===== src/rtl/akiko_c2p_dma.sv =====
// Akiko C2P batch sequencer: streams 32-pixel chunky blocks from memory into the
// C2P port, then drains the planar result and stores each word to its bitplane.
module akiko_c2p_dma #(
  parameter int AW = 23,
  parameter int CW = 16
) (
  input  logic          clk,
  input  logic          reset,
  input  logic          start,
  input  logic [AW-1:0] src_base,
  input  logic [AW-1:0] dst_base,
  input  logic [AW-1:0] plane_stride,
  input  logic [CW-1:0] block_count,
  output logic          busy,
  output logic          done,
  output logic          mem_req,
  output logic          mem_we,
  output logic [AW-1:0] mem_addr,
  output logic [15:0]   mem_wdata,
  input  logic [15:0]   mem_rdata,
  input  logic          mem_ack,
  input  logic          cpu_cs,
  input  logic          cpu_rd,
  input  logic          cpu_wr,
  input  logic [4:0]    cpu_addr,
  input  logic [15:0]   cpu_din,
  output logic [15:0]   cpu_dout,
  output logic          cpu_stall,
  output logic          c2p_cs,
  output logic          c2p_rd,
  output logic          c2p_wr,
  output logic [4:0]    c2p_addr,
  output logic [15:0]   c2p_din,
  input  logic [15:0]   c2p_dout
);

  localparam logic [2:0] ST_IDLE  = 3'd0;
  localparam logic [2:0] ST_PRIME = 3'd1;
  localparam logic [2:0] ST_FETCH = 3'd2;
  localparam logic [2:0] ST_LOAD  = 3'd3;
  localparam logic [2:0] ST_DRAIN = 3'd4;
  localparam logic [2:0] ST_STORE = 3'd5;
  localparam logic [2:0] ST_NEXT  = 3'd6;
  localparam logic [2:0] ST_FIN   = 3'd7;

  localparam logic [4:0] C2P_PORT = 5'b11100;

  logic [2:0]    state_q, state_d;
  logic [3:0]    w_q, w_d;
  logic [CW-1:0] b_q, b_d;
  logic [CW-1:0] count_q, count_d;
  logic [AW-1:0] src_q, src_d;
  logic [AW-1:0] dst_q, dst_d;
  logic [AW-1:0] stride_q, stride_d;
  logic [15:0]   load_q, load_d;
  logic [15:0]   store_q, store_d;

  logic [CW-1:0] b_inc;
  logic [AW-1:0] b_ext;
  logic [AW-1:0] plane_off;
  logic [AW-1:0] fetch_addr;
  logic [AW-1:0] store_addr;
  logic          idle;

  assign idle  = (state_q == ST_IDLE);
  assign b_inc = b_q + {{(CW-1){1'b0}}, 1'b1};
  assign b_ext = AW'(b_q);

  // Planar word w belongs to plane w>>1; w[0] picks the pixel 0-15 / 16-31 half.
  assign plane_off  = AW'(w_q[3:1]) * stride_q;
  assign fetch_addr = src_q + (b_ext << 4) + AW'(w_q);
  assign store_addr = dst_q + plane_off + (b_ext << 1) + AW'(w_q[0]);

  always_comb begin
    state_d  = state_q;
    w_d      = w_q;
    b_d      = b_q;
    count_d  = count_q;
    src_d    = src_q;
    dst_d    = dst_q;
    stride_d = stride_q;
    load_d   = load_q;
    store_d  = store_q;
    case (state_q)
      ST_IDLE: begin
        if (start) begin
          src_d    = src_base;
          dst_d    = dst_base;
          stride_d = plane_stride;
          count_d  = block_count;
          state_d  = ST_PRIME;
        end
      end
      ST_PRIME: begin
        if (count_q == '0) begin
          state_d = ST_FIN;
        end else begin
          w_d     = 4'd0;
          b_d     = '0;
          state_d = ST_FETCH;
        end
      end
      ST_FETCH: begin
        if (mem_ack) begin
          load_d  = mem_rdata;
          state_d = ST_LOAD;
        end
      end
      ST_LOAD: begin
        if (w_q == 4'd15) begin
          w_d     = 4'd0;
          state_d = ST_DRAIN;
        end else begin
          w_d     = w_q + 4'd1;
          state_d = ST_FETCH;
        end
      end
      ST_DRAIN: begin
        store_d = c2p_dout;
        state_d = ST_STORE;
      end
      ST_STORE: begin
        if (mem_ack) begin
          if (w_q == 4'd15) begin
            state_d = ST_NEXT;
          end else begin
            w_d     = w_q + 4'd1;
            state_d = ST_DRAIN;
          end
        end
      end
      ST_NEXT: begin
        b_d     = b_inc;
        w_d     = 4'd0;
        state_d = (b_inc == count_q) ? ST_FIN : ST_FETCH;
      end
      ST_FIN:  state_d = ST_IDLE;
      default: state_d = ST_IDLE;
    endcase
  end

  always_ff @(posedge clk) begin
    if (reset) begin
      state_q  <= ST_IDLE;
      w_q      <= 4'd0;
      b_q      <= '0;
      count_q  <= '0;
      src_q    <= '0;
      dst_q    <= '0;
      stride_q <= '0;
      load_q   <= 16'd0;
      store_q  <= 16'd0;
    end else begin
      state_q  <= state_d;
      w_q      <= w_d;
      b_q      <= b_d;
      count_q  <= count_d;
      src_q    <= src_d;
      dst_q    <= dst_d;
      stride_q <= stride_d;
      load_q   <= load_d;
      store_q  <= store_d;
    end
  end

  assign busy      = !idle;
  assign done      = (state_q == ST_FIN);
  assign mem_req   = (state_q == ST_FETCH) || (state_q == ST_STORE);
  assign mem_we    = (state_q == ST_STORE);
  assign mem_addr  = (state_q == ST_STORE) ? store_addr : fetch_addr;
  assign mem_wdata = store_q;

  // While a batch runs the sequencer owns the C2P port and the CPU is held off.
  always_comb begin
    if (idle) begin
      c2p_cs    = cpu_cs;
      c2p_rd    = cpu_rd;
      c2p_wr    = cpu_wr;
      c2p_addr  = cpu_addr;
      c2p_din   = cpu_din;
      cpu_dout  = c2p_dout;
      cpu_stall = 1'b0;
    end else begin
      c2p_rd    = (state_q == ST_PRIME) || (state_q == ST_DRAIN);
      c2p_wr    = (state_q == ST_LOAD);
      c2p_cs    = c2p_rd || c2p_wr;
      c2p_addr  = C2P_PORT;
      c2p_din   = load_q;
      cpu_dout  = 16'd0;
      cpu_stall = cpu_cs && (cpu_rd || cpu_wr);
    end
  end

endmodule


===== config.mk =====
export PLATFORM = asap7
export DESIGN_NAME = akiko_c2p_dma
export DESIGN_NICKNAME = d
export VERILOG_FILES = /design/src/rtl/akiko_c2p_dma.sv
export SDC_FILE = /design/constraint.sdc
export NUM_CORES = 1
export LEC_CHECK = 0
export ABC_AREA = 1
export BUFFER_PORTS_ARGS = -buffer_cell BUFx2_ASAP7_75t_R
export CORE_MARGIN = 1.2
export CORE_UTILIZATION = 55
export CORNER = BC
export DETAILED_ROUTE_END_ITERATION = 6
export HOLD_SLACK_MARGIN = 5.0
export PLACE_DENSITY = 0.78
export SETUP_SLACK_MARGIN = 15.0
export SYNTH_ARGS = -nofsm -noshare
export SYNTH_HDL_FRONTEND = slang
export SYNTH_SLANG_ARGS = --single-unit

===== constraint.sdc =====
# times in ps, capacitances in fF
create_clock -name clk -period 1395 [get_ports clk]
set_clock_uncertainty 10 [all_clocks]
set_input_delay 69.75 -clock clk [delete_from_list [all_inputs] [get_ports clk]]
set_output_delay 69.75 -clock clk [all_outputs]
set_load 0.5 [all_outputs]

Word level (Yosys, flattened, before mapping)
Cells that the tools add are included.
{"block": "word_totals", "output_inout_bits": 84, "input_bits": 145, "reg_bits": 140, "word_cells": 69}
{"block": "classes", "reduce_logical": 15, "muxes": 23, "n_eq_ne": 14, "n_mul": 1, "add_sub_neg": 7}
{"op": "two-way mux 16 bit", "count": 3}
{"op": "case mux 16 bit (2 select lines)", "count": 1}
{"op": "case mux 3 bit (8 select lines)", "count": 1}
{"op": "adder 23 x 1 -> 23 bit", "count": 1}
{"op": "adder 23 x 17 -> 23 bit", "count": 1}
{"op": "adder 23 x 20 -> 23 bit", "count": 1}
{"op": "adder 23 bit", "count": 1}
{"op": "adder 23 x 4 -> 23 bit", "count": 1}
{"op": "multiplier 3 x 23 -> 23 bit", "count": 1}
{"op": "two-way mux 23 bit", "count": 1}
{"op": "two-way mux 3 bit", "count": 6}
{"op": "adder 16 x 1 -> 16 bit, second input constant", "count": 1}
{"op": "== test 16 bit", "count": 1}
{"op": "zero test 16 bit", "count": 1}
{"op": "two-way mux 4 bit", "count": 4}
{"op": "case mux 4 bit (4 select lines)", "count": 1}
{"op": "== test 3 bit, second input constant", "count": 4}
{"op": "!= test 2 bit, second input constant", "count": 4}
{"op": "== test 3 x 2 -> 1 bit, second input constant", "count": 2}
{"op": "AND reduction 2 bit", "count": 3}
{"op": "two-way mux 5 bit", "count": 1}
{"op": "adder 4 x 1 -> 4 bit, second input constant", "count": 1}
{"op": "== test 4 bit, second input constant", "count": 1}
{"op": "logical OR 1 bit", "count": 4}
{"op": "11 further kinds", "count": 14}

Longest topological paths before layout
Gate-level depths: netlist of the first run.
{"block": "depth", "word_depth": 5, "depth_mapped": 21, "ltp_nobuf": 19}

Least setup slack after synthesis of the first run
OpenSTA, ideal clock, no wires.
{"block": "synth_timing", "path_type": "register to output", "start": "register w_q[3]", "end": "output port mem_addr[19]", "t_arrival_ps": 439.8, "path_stages_with_launch": 20, "n_path_buf": 2, "slack_ps": 875.5, "required_time_ps": 1315.2, "cell_sequence": "DFFHQNx1 -> BUFx4f -> BUFx2 -> NOR2x1 -> XOR2x2 -> XOR2x2 -> FAx1 -> FAx1 -> FAx1 -> NOR2x1 -> AOI21x1 -> INVx1 -> AND3x1 -> NOR2x1 -> INVx1 -> AO221x1 -> NAND2x1 -> AND3x1 -> OAI21x1 -> OAI21x1"}
{"block": "synth_via", "elab_chain_cells": 5, "elab_cells_between_ends": 6, "classes_between": "4 x add/sub; 1 x mul; 1 x mux"}
{"item": "start, declared", "line": "49", "rtl": "logic [3:0] w_q, w_d;"}
{"item": "start signal, assigned", "line": "155", "rtl": "w_q <= w_d;"}
{"item": "multiplier 3 x 23 -> 23 bit", "line": "70", "rtl": "assign plane_off = AW'(w_q[3:1]) * stride_q;"}
{"item": "adder 23 bit", "line": "72", "rtl": "assign store_addr = dst_q + plane_off + (b_ext << 1) + AW'(w_q[0]);"}
{"item": "adder 23 x 17 -> 23 bit", "line": "72"}
{"item": "adder 23 x 1 -> 23 bit", "line": "72"}
{"item": "two-way mux 23 bit *", "line": "170", "rtl": "assign mem_addr = (state_q == ST_STORE) ? store_addr : fetch_addr;"}
{"item": "end, declared", "line": "18", "rtl": "output logic [AW-1:0] mem_addr,"}
Mark *: on every way between the ends. The rest lies on a longest branch, timed or not.

Worst setup path in the final report of the first run
{"block": "layout_timing", "start": "register w_q[2]", "end": "output port mem_addr[19]"}
The elaborated chain is that of the path after synthesis.

==> results of run 1 <==
per-layer routing:
metal | wire (µm) | global-route usage | up-vias
M1 | - | - | 4634
M2 | 1390 | 0.276 | 6525
M6 | 0 | 0 | 0
M3 | 1680 | 0.221 | 795
M4 | 413 | 0.0292 | 121
M7 | 0 | 0 | -
M5 | 143 | 0.0334 | 0
kinds of logic after synthesis:
group | synth area share
xor+xnor | 0.0826
flops | 0.251
fa+ha+maj | 0.0735
simple gates | 0.276
buf+inv | 0.0881
compound gates | 0.229
critical path, delay by kind of cell, from the launching register on:
kind | cells | cell delay [ps]
AND/OR/NAND/NOR | 6 | 112
XOR/XNOR | 2 | 58
adder cells (fa/ha/maj) | 3 | 149
AO/OA/AOI/OAI | 4 | 65
flip-flops | 1 | 120
buffers and inverters | 3 | 41
area by class of cell:
class	instances	area, µm²	area share
Clock buffer	26	5.21	0.0284
Clock inverter	5	0.467	0.00255
Inverter	185	8.35	0.0456
Multi-Input combinational cell	958	108	0.588
Sequential cell	140	40.8	0.223
Tap cell	126	3.67	0.0201
Timing Repair Buffer	232	17.0	0.0926
cell usage after synthesis (2+ instances only):
cell and count:
MAJx2 4, AND4x1 4, OR2x2 7, OAI21x1 38, INVx3 3, AOI22x1 2
NOR2x2 6, AND2x2 89, OR5x1 3, NOR2x1 151, INVx1 173, NAND3x2 5
AO21x1 102, AO221x1 9, INVx2 8, BUFx2 63, DFFHQNx1 140, OR4x1 4
XOR2x2 65, AO22x1 12, OR3x1 2, AOI21x1 28, FAx1 56, BUFx3 7
XOR2x1 3, BUFx4f 2, AND3x1 49, OA211x2 86, NOR3x1 2, BUFx6f 2
AO32x1 5, XNOR2x1 5, NOR3x2 4, NAND3x1 15, XNOR2x2 10, OA21x2 53
NAND2x1 127, OAI22x1 6
stage by stage:
step	util	instance area, µm²
global route	0.629	183
detailed placement	0.609	177
CTS	0.629	183
floorplan	-	163
global placement	0.609	177
finish	0.629	183
power groups by stage:
stage	Clock [W]	Sequential, W	Combinational (W)
finish	0.000171	0.000279	0.000395
global route	0.000178	0.000282	0.000414
CTS	0.000172	0.000279	0.000395
detailed placement	0	0.000284	0.000393
global placement	0	0.000284	0.000390
floorplan	0	0.000271	0.000317
placed cells by master (no fill, tap or decap), types with 6 or more instances in the layout:
cell,count
OR2x2,7
OA211x2,86
XOR2x2,65
AO221x1,9
XNOR2x2,10
NOR2x2,6
NOR2x1,151
OAI21x1,38
OAI22x1,6
FAx1,56
INVx1,172
DFFHQNx1,140
AO21x1,102
AND3x1,49
NAND3x1,15
OA21x2,53
AOI21x1,28
INVx2,9
AND2x2,89
BUFx2,229
BUFx10,16
NAND2x1,126
AO22x1,12
registers in the layout (all words and copies together) (netlist names):
register,flops
dst_q,23
src_q,23
stride_q,23
b_q,16
count_q,16
load_q,16
mem_wdata,16
w_q,4
state_q,3
path summary, 6_finish.rpt:
path	to	cells past startpoint	slack [ps]
hold / removal	mem_wdata[14]$_SDFFE_PP0P_	2	12
setup / recovery	mem_addr[19]	18	700
setup reg to reg	b_q[5]$_SDFFE_PP0P_	8	875
hold reg to reg	dst_q[4]$_SDFFE_PP0P_	2	47
what timing repair did:
item	in CTS	in global routing
gates resized for setup	0	0
endpoints found under the hold margin	1	0
setup endpoints to repair	0	0
hold buffers	1	0
==> impl_metrics.env, run 1 <==
export IMPL_outcome="complete, no violations"
export IMPL_dp_slack_ps=771
export IMPL_yosys_area_top_type="DFFHQNx1"
export IMPL_fin_crit_sh=0.498
export IMPL_synthArstFlopShare=0
export IMPL_cp_start_kind="flip-flop"
export IMPL_ant_nets=0
export IMPL_yosysSeqAreaShare=0.251
export IMPL_worstPathArrival_ps=615
export IMPL_end_kind="primary output"
export IMPL_core_area_um2=291
export IMPL_synth_cells=1358
export IMPL_cap_violations=0
export IMPL_die_y_um=19.6
export IMPL_n_fill_cell=1603
export IMPL_fmax_mhz=1440
export IMPL_grt_max_degree=90
export IMPL_hold_viol=0
export IMPL_ir_drop_v=0.00141
export IMPL_ys_seq_elements=140
export IMPL_yosys_warnings=1
export IMPL_p_int_w=0.000537
export IMPL_synth_top_area_frac=0.251
export IMPL_rsz0062_at_grt="false"
export IMPL_vias=12100
export IMPL_avgSynthCellArea_um2=0.120
export IMPL_io_buffers=228
export IMPL_finalSetupViolCount=0
export IMPL_min_period_ps=695
export IMPL_synth_nets=1559
export IMPL_routedWlPerCell_um=2.17
export IMPL_cts_sinks=140
export IMPL_drt_initial_drc_count=349
export IMPL_io_pins=229
export IMPL_num_nets_final=1735
export IMPL_route_detailed_drc=0
export IMPL_insertion_delay_ps=64
export IMPL_yosysUniqueCellTypes=46
export IMPL_cp_max_fo=27
export IMPL_path_clk_slew_ps=12
export IMPL_cp_required_ps=1315
export IMPL_synthTopCellsByArea="DFFHQNx1 25%, NOR2x1 8.1%, FAx1 7.0%, NAND2x1 6.8%, XOR2x2 6.4%"
export IMPL_track_usage=0.114
export IMPL_pwr_share_comb=0.467
export IMPL_wirelength_um=3630
export IMPL_finalMaxSlewViolations=0
export IMPL_min_path_type="in -> reg"
export IMPL_cts_max_path_buffers=2
export IMPL_slowest_stage="DFFHQNx1"
export IMPL_rows=63
export IMPL_seqPwrFrac=0.330
export IMPL_die_area_um2=384
export IMPL_worst_slew_pin_slew_ps=251
export IMPL_area_growth_syn_to_layout_pct=12.5
export IMPL_start_util=0.559
export IMPL_crit_type="reg -> out"
export IMPL_fin_setup_tns_ps=0
export IMPL_max_slew_margin=0.215
export IMPL_synth_main_ff_cell="DFFHQNx1"
export IMPL_die_w_um=19.6
export IMPL_cts_tree="done"
export IMPL_crit_chain="NOR2x1 > XOR2x2 > XOR2x2 > FAx1 > FAx1 > FAx1 > NOR2x1 > AOI21x1 > INVx1 > AND3x1 > NOR2x1 > INVx1 > AO221x1 > NAND2x1 > AND3x1 > OAI21x1 > OAI21x1 > BUFx2"
export IMPL_stdcell_count=1672
export IMPL_switching_share=0.365
export IMPL_max_stage_delay_ps=120
export IMPL_layout_drive_gt1_share=0.395
export IMPL_reg2reg_from="state_q[2]$_SDFFE_PP0P_"
export IMPL_grt_pass1_wl_um=5660
export IMPL_p_switching_w=0.000309
export IMPL_place_congestion=0.601
export IMPL_post_dp_hpwl_um=2930
export IMPL_holdWs_ps=11.6
export IMPL_root_buffer="BUFx4"
export IMPL_dp_cells=1640
export IMPL_crit_start="w_q[2]$_SDFFE_PP0P_"
export IMPL_worst_hold_startpoint="c2p_dout[14]"
export IMPL_grt_ovfl_total=0
export IMPL_grt_pass1_vias=11200
export IMPL_cts_setup_buffers=0
export IMPL_finalPower_w=0.000845
export IMPL_syn_area_um2=163
export IMPL_fin_ws_ps=700
export IMPL_htree_num_levels=4
export IMPL_p_leak_nw=123
export IMPL_diodes=0
export IMPL_drtPass1Iterations=4
export IMPL_drt_vias_per_instance=7.22
export IMPL_p_clk_frac=0.202
export IMPL_p_per_area_nw_per_um2=4620
export IMPL_cts_buffers=17
No activity file was read; power rests on OpenSTA's default activity.
==> inputs of run 2 (changes only) <==
--- a/config.mk
+++ b/config.mk
@@ -5,14 +5,14 @@
 export SDC_FILE = /design/constraint.sdc
 export NUM_CORES = 1
 export LEC_CHECK = 0
-export ABC_AREA = 1
+export ABC_AREA = 0
 export BUFFER_PORTS_ARGS = -buffer_cell BUFx2_ASAP7_75t_R
 export CORE_MARGIN = 1.2
-export CORE_UTILIZATION = 55
+export CORE_UTILIZATION = 52
 export CORNER = BC
 export DETAILED_ROUTE_END_ITERATION = 6
 export HOLD_SLACK_MARGIN = 5.0
-export PLACE_DENSITY = 0.78
+export PLACE_DENSITY = 0.77
 export SETUP_SLACK_MARGIN = 15.0
 export SYNTH_ARGS = -nofsm -noshare
 export SYNTH_HDL_FRONTEND = slang
==> constraint.sdc (replaced) <==
# times in ps, capacitances in fF
create_clock -name clk -period 575 [get_ports clk]
set_clock_uncertainty 10 [all_clocks]
set_input_delay 28.75 -clock clk [delete_from_list [all_inputs] [get_ports clk]]
set_output_delay 28.75 -clock clk [all_outputs]
set_load 0.5 [all_outputs]
==> run 2 against run 1 <==
  * The flow now finishes with violations (setup timing)
  * Clock power rose by 130%
  * Combinational power is 51% higher
  * Register-to-register slack got worse by 690 ps
  * Sequential cell count unchanged
  * Setup slack got worse by 720 ps
  * Core utilization increased by 7.0 points
  * Via count grew 15%
  * Total power is 79% higher
==> impl_metrics.env, run 2 <==
export IMPL_drtPass1Iterations=4
export IMPL_ys_seq_elements=140
export IMPL_avgSynthCellArea_um2=0.125
export IMPL_end_kind="primary output"
export IMPL_fin_ws_ps=-24.2
export IMPL_layout_common_cells="577 x BUFx2, 143 x NAND2x1, 138 x DFFHQNx1, 134 x INVx1, 127 x OA211x2"
export IMPL_p_clk_frac=0.263
export IMPL_finalSetupViolCount=7
export IMPL_num_nets_final=2054
export IMPL_outcome="finished with violations"
export IMPL_grt_pass1_vias=12900
export IMPL_drt_vias_per_instance=7.00
export IMPL_htree_num_levels=4
export IMPL_root_buffer="BUFx4"
export IMPL_cp_start_kind="flip-flop"
export IMPL_crit_type="reg -> out"
export IMPL_track_usage=0.127
export IMPL_yosysMostFrequentCell="NAND2x1"
export IMPL_synth_nets=1470
export IMPL_area_growth_syn_to_layout_pct=32.8
export IMPL_synth_main_ff_cell="DFFHQNx1"
export IMPL_hold_viol=0
export IMPL_wirelength_um=4240
export IMPL_route_detailed_drc=0
export IMPL_yosys_top_cells_count="144 x NAND2x1, 140 x DFFHQNx1, 135 x INVx1, 127 x OA211x2, 98 x NOR2x1"
export IMPL_start_util=0.526
export IMPL_seqPwrFrac=0.343
export IMPL_grt_ovfl_total=0
export IMPL_yosys_area_top_type="DFFHQNx1"
export IMPL_final_common_cell="BUFx2"
export IMPL_fmax_mhz=1670
export IMPL_violations="setup timing"
export IMPL_routed_top_layer="M5"
export IMPL_largest_registers="dst_q: 23 flops, src_q: 23 flops, stride_q: 23 flops"
export IMPL_slowest_stage="FAx1"
export IMPL_cp_max_fo=7
export IMPL_diodes=0
export IMPL_path_clk_slew_ps=12
export IMPL_post_dp_hpwl_um=2830
export IMPL_cap_violations=0
export IMPL_p_per_area_nw_per_um2=7190
export IMPL_yosysUniqueCellTypes=44
export IMPL_min_period_ps=599
export IMPL_place_congestion=0.582
export IMPL_worst_slew_pin_slew_ps=203
export IMPL_max_stage_delay_ps=44
export IMPL_yosys_warnings=1
export IMPL_max_slew_margin=0.366
export IMPL_switching_share=0.314
export IMPL_ant_nets=0
export IMPL_vias=13900
export IMPL_drt_initial_drc_count=396
export IMPL_cp_required_ps=536
export IMPL_crit_chain="BUFx6f > BUFx6f > NOR2x1 > FAx1 > INVx1 > FAx1 > INVx1 > FAx1 > BUFx3 > XOR2x2 > NAND2x1 > OR2x2 > OA211x2 > AOI211x1 > OA221x2 > AOI211x1 > AO221x1 > AND3x1 > XNOR2x2 > AO32x1 > BUFx3"
export IMPL_min_path_type="in -> reg"
export IMPL_dp_cells=1556
export IMPL_layout_drive_gt1_share=0.590
export IMPL_synthTopCellsByArea="DFFHQNx1 26%, OA211x2 9.4%, NAND2x1 8.0%, XNOR2x2 7.9%, FAx1 7.2%"
export IMPL_fin_crit_sh=1.04
export IMPL_wl_m2_um=1420
export IMPL_p_switching_w=0.000474
export IMPL_stdcell_count=1992
export IMPL_worstPathArrival_ps=560
export IMPL_yosysSeqAreaShare=0.258
export IMPL_p_int_w=0.00104
export IMPL_p_leak_nw=148
export IMPL_die_y_um=19.8
export IMPL_cts_sinks=140
export IMPL_synth_top_area_frac=0.258
export IMPL_synth_cells=1269
export IMPL_wl_m4_um=554
export IMPL_rsz0062_at_grt="true"
export IMPL_cts_tree="done"
export IMPL_wl_m3_um=2150
export IMPL_syn_area_um2=158
export IMPL_cts_max_path_buffers=2
export IMPL_die_area_um2=393
export IMPL_routedWlPerCell_um=2.13
export IMPL_die_w_um=19.8
export IMPL_synthArstFlopShare=0
export IMPL_insertion_delay_ps=63
export IMPL_rows=64
export IMPL_grt_pass1_wl_um=6430
export IMPL_final_util=0.699
export IMPL_cts_buffers=17
export IMPL_io_buffers=228
export IMPL_ir_drop_v=0.00330
export IMPL_cp_common_cell="FAx1"
export IMPL_finalMaxSlewViolations=0
export IMPL_grt_max_degree=78
export IMPL_io_pins=229
export IMPL_core_area_um2=300
export IMPL_pwr_share_comb=0.395
==> run 2: cell count changes after synthesis, moves of 28 or more <==
cell	previous run	this run
AND2x2	89	52
INVx1	173	135
OR3x1	2	30
AND3x1	49	18
OA211x2	86	127
XNOR2x2	10	78
NOR2x1	151	98
==> run 2: cells by family (layout without fill, tap and decap cells) <==
family / count (synthesis) / count (layout) / share of synthesized area
adders and majority gates: 87 / 87 / 0.0980
and+or+nand+nor: 400 / 400 / 0.227
xor gates and xnor gates: 120 / 120 / 0.122
AOI/OAI and AO/OA: 302 / 302 / 0.217
buffers and inverters: 220 / 815 / 0.0784
DFF: 140 / 140 / 0.258
==> run 2: final timing paths <==
path	start	to	slack [ps]	cells after the start
worst max-delay path	w_q[2]$_SDFFE_PP0P_	mem_addr[21]	-24	21
worst min-delay path	mem_ack	state_q[0]$_SDFFE_PP0P_	6	5
worst max register to register	b_q[2]$_SDFFE_PP0P_	state_q[0]$_SDFFE_PP0P_	182	11
worst min register to register	b_q[1]$_SDFFE_PP0P_	b_q[1]$_SDFFE_PP0P_	51	3
==> run 2: metrics by stage <==
step	cell area (µm²)	hold slack, ps	total power, W	setup WS, ps	setup TNS [ps]
floorplan	158	29.8	0.000902	16.3	0
global placement	174	41.1	0.00101	27.5	0
detailed placement	174	41.2	0.00101	20.0	0
CTS	206	-25.1	0.00149	-18.9	-55.3
global route	210	6.14	0.00155	-42.7	-204
finish	210	5.94	0.00151	-24.2	-86.4
==> run 2: power by group through the flow <==
stage	logic, W	registers (W)	clock network (W)
2_1_floorplan	0.000391	0.000512	0
3_3_place_gp	0.000480	0.000527	0
3_5_place_dp	0.000483	0.000527	0
4_1_cts	0.000571	0.000516	0.000398
5_1_grt	0.000618	0.000520	0.000411
6_report	0.000596	0.000517	0.000396
==> run 2: critical path: cells and delay by family, from the launching register on <==
| family | cells | cell delay [ps] |
|---|---|---|
| AOI/OAI and AO/OA | 6 | 133 |
| buffers and inverters | 6 | 97 |
| adders and majority gates | 3 | 110 |
| DFF | 1 | 40 |
| and+or+nand+nor | 4 | 65 |
| xor gates and xnor gates | 2 | 47 |
==> run 2: what timing repair did <==
item | in CTS | in global routing
hold endpoints to repair | 134 | 26
hold buffers | 324 | 35
pin swaps | 25 | 25
gates cloned | 1 | 1
gates resized for setup | 14 | 13
setup buffers | 31 | 14
setup endpoints to repair | 8 | 9
==> run 2: metal layers <==
layer,GRT usage,vias to the layer above
M5,0.0246,0
M6,0,0
M3,0.270,1006
M7,0,-
M1,-,5261
M4,0.0510,116
M2,0.270,7554
==> run 2: cell type report <==
cell class                 count  area (µm²)
clock buffer                  22        4.71
clock inverter                 8       0.627
fill                        1326        90.6
inverter                     135        5.92
multi-input combinational    909         105
sequential                   140        40.9
tap                          128        3.73
timing repair buffer         650        49.0
